$ cat src/rtl/lz77_pkg.sv
// Shared types and geometry for the streaming LZ77 encoder.
package lz77_pkg;

  localparam int unsigned CHAR_W     = 8;
  localparam int unsigned SEARCH_LEN = 9;
  localparam int unsigned LOOK_LEN   = 8;
  localparam int unsigned OFF_W      = $clog2(SEARCH_LEN);
  localparam int unsigned LEN_W      = $clog2(LOOK_LEN);
  // Lookahead occupancy and shift counts span 0..LOOK_LEN inclusive.
  localparam int unsigned CNT_W      = $clog2(LOOK_LEN + 1);

  localparam logic [CHAR_W-1:0] END_CHAR = 8'h24;

  typedef enum logic [2:0] {
    ST_FILL,
    ST_MATCH,
    ST_EMIT,
    ST_SHIFT,
    ST_DONE
  } state_e;

  typedef struct packed {
    logic [OFF_W-1:0]  offset;
    logic [LEN_W-1:0]  match_len;
    logic [CHAR_W-1:0] char_nxt;
  } token_t;

endpackage

$ cat src/rtl/lz77_match_unit.sv
// Parallel longest-match search of the lookahead against every search-window slot.
module lz77_match_unit
  import lz77_pkg::*;
(
  input  logic [SEARCH_LEN-1:0][CHAR_W-1:0] search,
  input  logic [SEARCH_LEN-1:0]             search_v,
  input  logic [LOOK_LEN-1:0][CHAR_W-1:0]   look,
  input  logic [CNT_W-1:0]                  look_cnt,
  output logic [OFF_W-1:0]                  offset,
  output logic [LEN_W-1:0]                  match_len
);

  int          lim;
  int unsigned len;
  int unsigned best_len;
  int unsigned best_k;
  logic        run;

  // Slot k is the start of a match whose i-th char sits at slot k-i; stopping at
  // i>k keeps the source inside the search window, lim keeps a char_nxt available.
  always_comb begin
    lim      = 32'(look_cnt) - 1;
    len      = 0;
    run      = 1'b0;
    best_len = 0;
    best_k   = 0;
    for (int k = 0; k < SEARCH_LEN; k++) begin
      len = 0;
      run = 1'b1;
      for (int i = 0; i < LOOK_LEN - 1; i++) begin
        if (run && (i <= k) && (i < lim) && search_v[OFF_W'(k - i)] &&
            (search[OFF_W'(k - i)] == look[LEN_W'(i)])) begin
          len++;
        end else begin
          run = 1'b0;
        end
      end
      if (len > best_len) begin
        best_len = len;
        best_k   = k;
      end
    end
    offset    = OFF_W'(best_k);
    match_len = LEN_W'(best_len);
  end

endmodule

$ cat src/rtl/lz77_stream_encoder.sv
// Streaming LZ77 encoder: ready/valid char input, (offset, match_len, char_nxt) token output.
module lz77_stream_encoder
  import lz77_pkg::*;
(
  input  logic              clk,
  input  logic              reset,
  input  logic [CHAR_W-1:0] chardata,
  input  logic              chardata_valid,
  output logic              chardata_ready,
  output logic              valid,
  input  logic              out_ready,
  output logic              encode,
  output logic [OFF_W-1:0]  offset,
  output logic [LEN_W-1:0]  match_len,
  output logic [CHAR_W-1:0] char_nxt,
  output logic              finish
);

  state_e                            state_q, state_d;
  logic [SEARCH_LEN-1:0][CHAR_W-1:0] search_q;
  logic [SEARCH_LEN-1:0]             search_v_q;
  logic [LOOK_LEN-1:0][CHAR_W-1:0]   look_q;
  logic [CNT_W-1:0]                  look_cnt_q;
  logic [CNT_W-1:0]                  shift_cnt_q;
  logic                              end_seen_q;
  logic                              run_q;
  logic                              tok_end_q;
  logic                              valid_q;
  logic                              finish_q;
  token_t                            tok_q;

  logic                              accept;
  logic                              shift_en;
  logic                              load_tok;
  logic [OFF_W-1:0]                  m_off;
  logic [LEN_W-1:0]                  m_len;

  lz77_match_unit u_match (
    .search    (search_q),
    .search_v  (search_v_q),
    .look      (look_q),
    .look_cnt  (look_cnt_q),
    .offset    (m_off),
    .match_len (m_len)
  );

  always_ff @(posedge clk or negedge reset) begin
    if (!reset) state_q <= ST_FILL;
    else        state_q <= state_d;
  end

  // Next state plus handshake strobes; run_q holds ready low until the first edge after reset.
  always_comb begin
    state_d        = state_q;
    accept         = 1'b0;
    shift_en       = 1'b0;
    load_tok       = 1'b0;
    chardata_ready = 1'b0;
    unique case (state_q)
      ST_FILL: begin
        chardata_ready = run_q;
        accept         = run_q & chardata_valid;
        if (accept && ((chardata == END_CHAR) || (look_cnt_q == CNT_W'(LOOK_LEN - 1))))
          state_d = ST_MATCH;
      end
      ST_MATCH: begin
        load_tok = 1'b1;
        state_d  = ST_EMIT;
      end
      ST_EMIT: begin
        if (out_ready) state_d = ST_SHIFT;
      end
      ST_SHIFT: begin
        chardata_ready = ~end_seen_q;
        accept         = ~end_seen_q & chardata_valid;
        shift_en       = end_seen_q | chardata_valid;
        if (shift_en && (shift_cnt_q == CNT_W'(1)))
          state_d = tok_end_q ? ST_DONE : ST_MATCH;
      end
      ST_DONE: ;
      default: state_d = ST_FILL;
    endcase
  end

  always_ff @(posedge clk or negedge reset) begin
    if (!reset) begin
      search_q    <= '0;
      search_v_q  <= '0;
      look_q      <= '0;
      look_cnt_q  <= '0;
      shift_cnt_q <= '0;
      end_seen_q  <= 1'b0;
      run_q       <= 1'b0;
      tok_end_q   <= 1'b0;
      valid_q     <= 1'b0;
      finish_q    <= 1'b0;
      tok_q       <= '0;
    end else begin
      run_q <= 1'b1;
      if (accept && (chardata == END_CHAR)) end_seen_q <= 1'b1;
      if ((state_q == ST_FILL) && accept) begin
        look_q[look_cnt_q[LEN_W-1:0]] <= chardata;
        look_cnt_q                    <= look_cnt_q + CNT_W'(1);
      end
      // Once the stream has ended the lookahead drains by inserting empty tail slots.
      if (shift_en) begin
        search_q    <= {search_q[SEARCH_LEN-2:0], look_q[0]};
        search_v_q  <= {search_v_q[SEARCH_LEN-2:0], 1'b1};
        look_q      <= {(accept ? chardata : CHAR_W'(0)), look_q[LOOK_LEN-1:1]};
        shift_cnt_q <= shift_cnt_q - CNT_W'(1);
        if (!accept) look_cnt_q <= look_cnt_q - CNT_W'(1);
      end
      if (load_tok) begin
        tok_q.offset    <= m_off;
        tok_q.match_len <= m_len;
        tok_q.char_nxt  <= look_q[m_len];
        tok_end_q       <= (look_q[m_len] == END_CHAR);
        shift_cnt_q     <= CNT_W'(m_len) + CNT_W'(1);
        valid_q         <= 1'b1;
      end
      if ((state_q == ST_EMIT) && out_ready) valid_q <= 1'b0;
      if (state_d == ST_DONE) finish_q <= 1'b1;
    end
  end

  assign valid     = valid_q;
  assign finish    = finish_q;
  assign encode    = 1'b1;
  assign offset    = tok_q.offset;
  assign match_len = tok_q.match_len;
  assign char_nxt  = tok_q.char_nxt;

endmodule

$ cat config.mk
export PLATFORM = asap7
export DESIGN_NAME = lz77_stream_encoder
export DESIGN_NICKNAME = d
export VERILOG_FILES = /design/src/rtl/lz77_pkg.sv /design/src/rtl/lz77_match_unit.sv /design/src/rtl/lz77_stream_encoder.sv
export SDC_FILE = /design/constraint.sdc
export NUM_CORES = 1
export LEC_CHECK = 0
export ABC_CLOCK_PERIOD_IN_PS = 1142
export BUFFER_PORTS_ARGS = -buffer_cell BUFx3_ASAP7_75t_R
export CAP_MARGIN = 20
export CORE_ASPECT_RATIO = 0.8
export CORE_UTILIZATION = 64
export CORNER = TC
export DETAILED_ROUTE_END_ITERATION = 16
export PLACE_DENSITY = 0.86
export SETUP_SLACK_MARGIN = 20.0
export SYNTH_ARGS = -nofsm -noshare
export SYNTH_HDL_FRONTEND = slang
export SYNTH_HIERARCHICAL = 1
export SYNTH_MINIMUM_KEEP_SIZE = 0
export SYNTH_SLANG_ARGS = --single-unit
$ cat constraint.sdc
# times in ps, capacitances in fF
create_clock -name clk -period 1142 [get_ports clk]
set_input_delay 0 -clock clk [delete_from_list [all_inputs] [get_ports clk]]
set_output_delay 0 -clock clk [all_outputs]
set_load 10 [all_outputs]
==> impl_metrics.py, run 1 <==
metrics = {
    "run_status": {
        "status": "finished, final reports clean",
    },
    "power_and_ir_drop": {
        "swShare_pct": 31.9,
        "combPwrFrac_pct": 17.5,
        "p_int_uw": 230,
        "powerDensity_nw_per_um2": 1570,
        "power.switching_uw": 108,
        "p_leak_nw": 185,
        "p_seq_share_pct": 38.7,
        "clockPowerShare_pct": 43.8,
        "ir_worst_vdd_v": 0.00113,
    },
    "floorplan": {
        "core_sq_um": 312,
        "dieArea_sq_um": 395,
        "start_util_pct": 65.4,
        "pin_count": 31,
        "fp-row-count": 58,
        "die_width_um": 22.0,
        "die_h_um": 18.0,
    },
    "global_routing": {
        "grt-ovfl-total": 0,
        "grt_pass1_wl_um": 7320,
        "grt_max_degree": 133,
        "grt_pass1_vias": 13300,
        "track_usage_pct": 14.7,
    },
    "drt": {
        "dr.first_iter.drc_count": 551,
        "wl_um": 4860,
        "remaining_drc_errors": 0,
        "first_pass_iters": 5,
        "via_count": 15600,
        "vias_per_cell": 8.51,
        "drt-wirelength-per-cell_um": 2.66,
        "ant_nets": 0,
    },
    "cells_and_area": {
        "diodes": 0,
        "area.growth.synth_to_final_pct": 5.72,
        "fin_area_sq_um": 216,
        "nNetsFinal": 1711,
        "register_area_sq_um": 63.3,
        "fillers": 1582,
        "multi_input_area_sq_um": 120,
        "layout-drive-gt1-share_pct": 35.5,
        "final_cells": 1828,
    },
    "sta": {
        "max_freq_mhz": 1150,
        "maxSlewViolCount": 0,
        "setup_viol": 0,
        "fin_worst_skew_ps": 7.02,
        "finalCriticalPeriod_ps": 871,
        "slew_headroom_pct": 8.42,
        "rsz0062_at_grt": "false",
        "hold_viol": 0,
        "tightest_slew_ps": 293,
        "setup-tns-final_ps": 0,
        "finalCritPeriodShare_pct": 76.3,
    },
    "synthesis": {
        "yosysWarnings": 33,
        "synthCells": 1560,
        "synth_area_per_cell_sq_um": 0.131,
        "syn_area_sq_um": 204,
    },
    "worst_setup_path": {
        "path_buf_inv": 3,
        "startpoint_type": "register",
        "slowest_stage": "DFFASRHQNx1",
        "cp_top_family": "compound AO/OA/AOI/OAI gates",
        "crit_top_cell": "OA211x2",
        "critPathMaxFanout": 33,
        "path_cells": "INVx1 > AO211x2 > AND4x1 > AND4x2 > AOI22x1 > AO32x1 > AO22x2 > OA211x2 > AOI211x1 > OA21x2 > AO21x1 > AOI21x1 > OA211x2 > AOI21x1 > BUFx3 > INVx1 > OA211x2 > OR3x1 > NAND2x1 > AND3x1 > AO32x1",
        "cp.required_ps": 1210,
        "arrival_ps": 939,
        "crit_type": "register to register",
        "end_kind": "register",
        "slowest_delay_ps": 81,
    },
    "clock_network": {
        "clk_pin_slew_ps": 18,
        "clock-sinks": 167,
        "htree_levels": 4,
        "cts_tree": "done",
        "numCtsBuffers": 17,
        "cts-root-buf": "BUFx4",
        "insertion_delay_ps": 90,
        "cts_buffer_depth": 2,
    },
    "placed_design": {
        "port_buffers": 29,
        "post-place-cells": 1750,
        "place_congestion": 0.657,
        "placedInstanceArea_sq_um": 207,
        "dp_hpwl_um": 3480,
    },
    "flow_run": {
        "drv_cap": 0,
    },
    "hold_path": {
        "hold_path.class": "primary input to register",
    },
}
[worst paths after layout]
path / slack (ps) / depth (start not counted) / from / to
worst max-delay path: 271 / 21 / look_cnt_q[2] / tok_end_q
worst min-delay path: 3 / 5 / chardata[5] / look_q[61]
worst max register to register: 271 / 21 / look_cnt_q[2] / tok_end_q
worst min register to register: 55 / 1 / look_q[13] / look_q[5]
max in group asynchronous: 1013 / 8 / reset / look_q[42]
min in group asynchronous: 5 / 7 / reset / search_q[60]
[state kept, by name (all words and copies together) (netlist names)]
signal,cells
look_q,64
offset,4
tok_end_q,1
search_q,64
run_q,1
char_nxt,8
shift_cnt_q,4
finish,1
match_len,3
search_v_q,8
end_seen_q,1
state_q,3
look_cnt_q,4
valid,1
[final cells by class]
cell class	instances	share of cell area (%)
multi-input cells	1042	55.5
flip-flops and latches	167	29.4
well taps	116	1.57
clock inverters	11	0.602
repair buffers	81	3.31
clock buffers	21	1.80
tie cells	170	3.45
inverters	220	4.47
[layer usage]
layer / routed length (um) / global-route usage (%)
M2: 1610 / 37.5
M3: 2180 / 26.8
M4: 1010 / 6.72
M5: 55 / 1.84
M6: 0 / 0
M7: 0 / 0
[per-stage QoR]
stage                     hold slack, ps  power (mW)  setup WS (ps)  utilization, %
after floorplan                    -21.2       0.181            421               -
after global placement              28.2       0.189            300            66.2
after detailed placement            26.8       0.189            291            66.2
after CTS                        0.00520       0.336            287            68.9
after global routing               0.229       0.346            252            69.1
final                               3.25       0.338            271            69.1
[placed cells by master (no fill, tap or decap), types with 4 or more instances in the layout]
cell type    count
OR2x2            9
NAND2x1        119
AND4x1          70
AOI22x1         16
AO22x1           5
AND3x1          51
OA21x2          96
XNOR2x2        187
MAJx2            4
AO21x1          53
INVx1          219
OA222x2          7
AOI21x1         51
BUFx10          18
NAND3x1          7
DFFASRHQNx1    167
OAI21x1         16
OR3x1           96
TIEHIx1        169
OA211x2         92
BUFx3           31
AND4x2           8
OR4x1            5
BUFx2           46
AND2x2          50
NOR2x1          13
XOR2x2          19
AO32x1          15
AND5x1          16
[power groups by stage]
stage / clock network, mW / logic [mW] / registers (mW)
4_1_cts: 0.148 / 0.0571 / 0.131
6_report: 0.148 / 0.0590 / 0.131
5_1_grt: 0.154 / 0.0610 / 0.131
3_3_place_gp: 0 / 0.0544 / 0.134
2_1_floorplan: 0 / 0.0469 / 0.134
3_5_place_dp: 0 / 0.0549 / 0.134
[tightest hold or removal path, stage by stage]
cell and delay, ps:
BUFx2 15, BUFx3 17, BUFx2 29, AO32x1 26, BUFx2 18
[repair_timing]
item | 4_1_cts | 5_1_grt
setup buffers | 0 | 0
hold buffers | 41 | 4
endpoints found under the setup margin | 0 | 0
hold endpoints to repair | 134 | 35
Note: power is estimated with default switching activity, not from simulation.
==> run 2: changes to the inputs <==
--- a/config.mk
+++ b/config.mk
@@ -5,7 +5,7 @@
 export SDC_FILE = /design/constraint.sdc
 export NUM_CORES = 1
 export LEC_CHECK = 0
-export ABC_CLOCK_PERIOD_IN_PS = 1142
+export ABC_CLOCK_PERIOD_IN_PS = 830
 export BUFFER_PORTS_ARGS = -buffer_cell BUFx3_ASAP7_75t_R
 export CAP_MARGIN = 20
 export CORE_ASPECT_RATIO = 0.8
==> constraint.sdc (replaced) <==
# times in ps, capacitances in fF
create_clock -name clk -period 830 [get_ports clk]
set_input_delay 0 -clock clk [delete_from_list [all_inputs] [get_ports clk]]
set_output_delay 0 -clock clk [all_outputs]
set_load 10 [all_outputs]
==> run 2 against run 1 <==
Clock power is 39% higher. Non-clock buffer count is 21 higher. First-iteration DRC count is 2.7% higher. Critical path type unchanged.
==> impl_metrics.py, run 2 (synthesis results as in run 1) <==
metrics = {
    "run_status": {
        "status": "finished, final reports clean",
    },
    "cells_and_area": {
        "diodes": 0,
        "area.growth.synth_to_final_pct": 6.80,
        "final_common_cell": "INVx1",
        "final_cell_mix": "INVx1, XNOR2x2, TIEHIx1",
        "reg_top3": "look_q x64, search_q x64",
        "nNetsFinal": 1732,
        "layout-drive-gt1-share_pct": 36.4,
    },
    "floorplan": {
        "pin_count": 31,
        "die_width_um": 22.0,
        "dieArea_sq_um": 395,
        "core_sq_um": 312,
        "fp-row-count": 58,
        "start_util_pct": 65.4,
        "die_h_um": 18.0,
    },
    "worst_setup_path": {
        "path_cells": "INVx1 > XOR2x2 > AO221x1 > OR5x1 > NOR3x1 > AND3x1 > INVx1 > AO22x1 > NAND2x1 > OA211x2 > OR2x2 > AO32x1 > OA211x2 > AOI21x1 > BUFx3 > OA211x2 > OR3x1 > NAND2x1 > AND3x1 > AO32x1",
        "slowest_delay_ps": 82,
        "end_kind": "register",
        "crit_top_cell": "OA211x2",
        "cp.required_ps": 898,
        "critPathMaxFanout": 32,
        "arrival_ps": 854,
        "cp_top_family": "compound AO/OA/AOI/OAI gates",
        "slowest_stage": "DFFASRHQNx1",
        "crit_type": "register to register",
        "startpoint_type": "register",
        "path_buf_inv": 3,
    },
    "global_routing": {
        "grt_max_degree": 118,
        "grt_pass1_vias": 13200,
        "grt_pass1_wl_um": 7390,
        "track_usage_pct": 14.9,
        "grt-ovfl-total": 0,
    },
    "sta": {
        "finalCriticalPeriod_ps": 787,
        "hold_slack_ps": 4.58,
        "slew_headroom_pct": 28.6,
        "rsz0062_at_grt": "false",
        "tightest_slew_ps": 229,
        "max_freq_mhz": 1270,
        "fin_worst_skew_ps": 10.9,
        "setup-tns-final_ps": 0,
        "finalCritPeriodShare_pct": 94.8,
        "setup_viol": 0,
        "hold_viol": 0,
        "maxSlewViolCount": 0,
    },
    "placed_design": {
        "port_buffers": 29,
        "place_congestion": 0.654,
        "dp_hpwl_um": 3530,
    },
    "power_and_ir_drop": {
        "p_leak_nw": 190,
        "powerDensity_nw_per_um2": 2140,
        "ir_worst_vdd_v": 0.00113,
    },
    "drt": {
        "wl_um": 4920,
        "dr.first_iter.drc_count": 566,
        "via_count": 15800,
        "wl_m2_um": 1650,
        "remaining_drc_errors": 0,
        "vias_per_cell": 8.55,
        "m3_length_um": 2190,
        "m4WireLength_um": 999,
        "first_pass_iters": 4,
        "ant_nets": 0,
        "drt-wirelength-per-cell_um": 2.66,
    },
    "clock_network": {
        "insertion_delay_ps": 93,
        "cts-root-buf": "BUFx4",
        "htree_levels": 4,
        "clock-sinks": 167,
        "cts_tree": "done",
        "clk_pin_slew_ps": 19,
        "post-cts-setup-buffer-count": 0,
        "numCtsBuffers": 17,
        "cts_buffer_depth": 2,
    },
    "hold_path": {
        "hold_path.class": "primary input to register",
    },
    "flow_run": {
        "drv_cap": 0,
    },
}
-- run 2: cell count changes in the layout (fill, tap and decap cells not counted), moves of 2 or more --
cell    change
BUFx3      +17
BUFx6f      +3
INVx1       -3
INVx2       +3
INVx4       +2
INVx6       -2
-- run 2: final timing paths --
check	from	to	slack, ps	cells past startpoint
max	look_q[28]	tok_end_q	43	20
min	chardata_valid	end_seen_q	5	6
max reg2reg	look_q[28]	tok_end_q	43	20
min in group asynchronous	reset	search_q[47]	12	8
max in group asynchronous	reset	look_q[38]	659	10
min reg2reg	look_q[19]	look_q[11]	55	1
-- run 2: metal layers --
metal | track usage [%] | up-vias | part of all wire (%)
M1 | - | 5432 | -
M2 | 39.0 | 8519 | 33
M3 | 26.7 | 1736 | 44
M4 | 5.87 | 118 | 20
M5 | 2.34 | 2 | 1.7
M6 | 0 | 0 | 0.020
M7 | 0 | - | 0
-- run 2: what timing repair did --
item / CTS / global route
hold endpoints to repair: 121 / 11
setup endpoints to repair: 0 / 1
resized for setup: 0 / 3
hold buffers: 42 / 4
-- run 2: area by class of cell --
| class | count | area (sq um) |
|---|---|---|
| tie cells | 170 | 7.44 |
| repair buffers | 102 | 9.26 |
| inverters | 220 | 9.68 |
| clock inverters | 12 | 1.31 |
| clock buffers | 20 | 3.92 |
| flip-flops and latches | 167 | 63.3 |
| fillers | 1501 | 94.1 |
| well taps | 116 | 3.38 |
| multi-input cells | 1042 | 120 |
-- run 2: report_power, final --
group	internal, mW	switching, mW
Clock	0.105	0.0999
Sequential	0.177	0.00273
Combinational	0.0365	0.0452
-- run 2: worst min-delay path, stage by stage --
cell and delay [ps]:
BUFx2 15, BUFx3 19, BUFx2 19, AND3x1 18, BUFx2 19, AO21x1 19
-- run 2: metrics by stage --
stage | cell area (sq um) | power (mW) | util (%) | cells | setup WS [ps]
after floorplan | 211 | 0.249 | - | 1728 | 109
after global routing | 218 | 0.477 | 69.8 | 1849 | 21.6
after detailed placement | 208 | 0.260 | 66.8 | 1769 | 54.2
after CTS | 217 | 0.463 | 69.4 | 1843 | 52.3
after global placement | 208 | 0.259 | 66.8 | 1769 | 65.7
final | 218 | 0.467 | 69.8 | 1849 | 43.3
==> run 3: changes to the inputs <==
--- a/config.mk
+++ b/config.mk
@@ -11,6 +11,7 @@
 export CORE_ASPECT_RATIO = 0.8
 export CORE_UTILIZATION = 64
 export CORNER = TC
+export CTS_BUF_LIST = BUFx16f_ASAP7_75t_R
 export DETAILED_ROUTE_END_ITERATION = 16
 export PLACE_DENSITY = 0.86
 export SETUP_SLACK_MARGIN = 20.0
@@ -19,3 +20,4 @@
 export SYNTH_HIERARCHICAL = 1
 export SYNTH_MINIMUM_KEEP_SIZE = 0
 export SYNTH_SLANG_ARGS = --single-unit
+export TNS_END_PERCENT = 30
==> run 3 against run 2 <==
Cell count shrank 1.2%. First-iteration DRC count shrank 13%. Non-clock buffer count shrank 22. Highest routed layer unchanged.
==> impl_metrics.py, run 3 (synthesis results as in run 1) <==
metrics = {
    "placed_design": {
        "placedInstanceArea_sq_um": 208,
        "place_congestion": 0.654,
        "post-place-cells": 1769,
        "port_buffers": 29,
        "dp_hpwl_um": 3530,
    },
    "hold_path": {
        "hold_path_end": "look_q[12]",
        "hold_path.class": "primary input to register",
        "hold_start": "chardata[4]",
        "hold_depth": 5,
    },
    "sta": {
        "finalCritPeriodShare_pct": 95.6,
        "finalCriticalPeriod_ps": 793,
        "setup-tns-final_ps": 0,
        "tightest_slew_ps": 240,
        "fin_worst_skew_ps": 18.3,
        "hold_viol": 0,
        "max_freq_mhz": 1260,
        "maxSlewViolCount": 0,
        "slew_headroom_pct": 25.1,
        "setup_viol": 0,
        "hold_slack_ps": 4.27,
        "rsz0062_at_grt": "false",
    },
    "run_status": {
        "status": "finished, final reports clean",
    },
    "drt": {
        "ant_nets": 0,
        "wl_um": 4960,
        "via_count": 15600,
        "remaining_drc_errors": 0,
        "dr.first_iter.drc_count": 491,
        "vias_per_cell": 8.55,
        "first_pass_iters": 4,
        "drt-wirelength-per-cell_um": 2.71,
    },
    "power_and_ir_drop": {
        "p_seq_share_pct": 34.7,
        "clockPowerShare_pct": 49.8,
        "power.switching_uw": 159,
        "swShare_pct": 30.5,
        "p_leak_nw": 191,
        "p_int_uw": 362,
        "ir_worst_vdd_v": 0.00143,
        "powerDensity_nw_per_um2": 2390,
        "combPwrFrac_pct": 15.5,
    },
    "clock_network": {
        "numCtsBuffers": 17,
        "cts_buffer_depth": 2,
        "htree_levels": 4,
        "cts_tree": "done",
        "cts-root-buf": "BUFx16f",
        "clk_pin_slew_ps": 13,
        "post-cts-setup-buffer-count": 0,
        "clock-sinks": 167,
        "insertion_delay_ps": 74,
    },
    "floorplan": {
        "start_util_pct": 65.4,
        "dieArea_sq_um": 395,
        "fp-row-count": 58,
        "pin_count": 31,
        "die_width_um": 22.0,
        "core_sq_um": 312,
        "die_h_um": 18.0,
    },
    "flow_run": {
        "drv_cap": 0,
    },
    "worst_setup_path": {
        "ff2ff_path_depth": 20,
        "startpoint": "look_q[19]",
        "critPathMaxFanout": 32,
        "slowest_stage": "DFFASRHQNx1",
        "rrSetupSlack_ps": 37,
        "startpoint_type": "register",
        "arrival_ps": 834,
        "timing.rr.end": "tok_end_q",
        "crit_top_cell": "OA211x2",
        "path_cells": "INVx1 > XOR2x2 > OR4x1 > OR4x1 > NOR3x1 > AND3x1 > INVx1 > AO22x1 > NAND2x1 > OA211x2 > OR2x2 > AO32x1 > OA211x2 > AOI21x1 > BUFx3 > OA211x2 > OR3x1 > NAND2x1 > AND3x1 > AO32x1",
        "crit_type": "register to register",
        "r2r-start": "look_q[19]",
        "slowest_delay_ps": 67,
        "end_kind": "register",
        "cp.required_ps": 870,
    },
    "cells_and_area": {
        "area.growth.synth_to_final_pct": 6.87,
        "diodes": 0,
        "nNetsFinal": 1710,
        "final_cells": 1827,
        "reg_top3": "look_q x64, search_q x64",
        "layout-drive-gt1-share_pct": 35.7,
        "final_common_cell": "INVx1",
        "fin_area_sq_um": 218,
        "final_cell_mix": "INVx1, XNOR2x2, TIEHIx1",
    },
    "global_routing": {
        "grt-ovfl-total": 0,
        "grt_pass1_vias": 13200,
        "grt_pass1_wl_um": 7430,
        "track_usage_pct": 15.0,
        "grt_max_degree": 118,
    },
}
## run 3: changes by cell type in the layout (fill, tap and decap cells not counted)
cell,previous run,this run
BUFx8,2,0
BUFx2,46,24
BUFx4,2,1
INVx1,216,214
BUFx16f,0,17
BUFx10,17,0
INVx2,4,9
## run 3: what timing repair did
item | 4_1_cts | 5_1_grt
gates resized for setup | 0 | 5
setup endpoints to repair | 0 | 1
hold endpoints to repair | 112 | 2
hold buffers | 22 | 2
## run 3: critical path, delay by kind of cell (launching register included)
family	cells	cell delay (ps)
AND/OR/NAND/NOR	9	281
buffers and inverters	3	126
AO/OA/AOI/OAI	7	233
XOR/XNOR	1	40
flip-flops	1	67
## run 3: power groups by stage
stage	Sequential (mW)	Clock [mW]	Combinational, mW
2_1_floorplan	0.184	0	0.0644
3_3_place_gp	0.185	0	0.0748
3_5_place_dp	0.185	0	0.0757
4_1_cts	0.181	0.259	0.0778
5_1_grt	0.181	0.267	0.0837
6_report	0.181	0.260	0.0808
## run 3: how the worst max path moves through the flow
stage	endpoint	slack (ps)	depth (start not counted)
after floorplan	tok_end_q	109	22
after global placement	tok_end_q	66	20
after detailed placement	tok_end_q	54	20
after CTS	tok_end_q	53	20
after global routing	tok_end_q	21	20
final	tok_end_q	37	20
## run 3: cell type report
class / count / area, sq um
Multi-Input combinational cell: 1042 / 120
Clock inverter: 15 / 1.49
Tap cell: 116 / 3.38
Fill cell: 1492 / 94.0
Timing Repair Buffer: 80 / 7.65
Inverter: 220 / 9.71
Tie cell: 170 / 7.44
Clock buffer: 17 / 5.45
Sequential cell: 167 / 63.3
## run 3: routing by layer
metal / global-route usage (%) / up-vias / wire (um)
M1: - / 5389 / -
M2: 38.6 / 8304 / 1640
M3: 26.7 / 1769 / 2190
M4: 6.65 / 144 / 1030
M5: 2.63 / 6 / 93
M6: 0 / 0 / 2
M7: 0 / - / 0
## run 3: stage by stage
step	power (mW)	setup WS (ps)	util [%]
floorplan	0.249	109	-
global placement	0.259	65.7	66.8
detailed placement	0.260	54.2	66.8
CTS	0.518	53.5	69.5
global route	0.532	20.6	69.9
finish	0.522	36.9	69.9
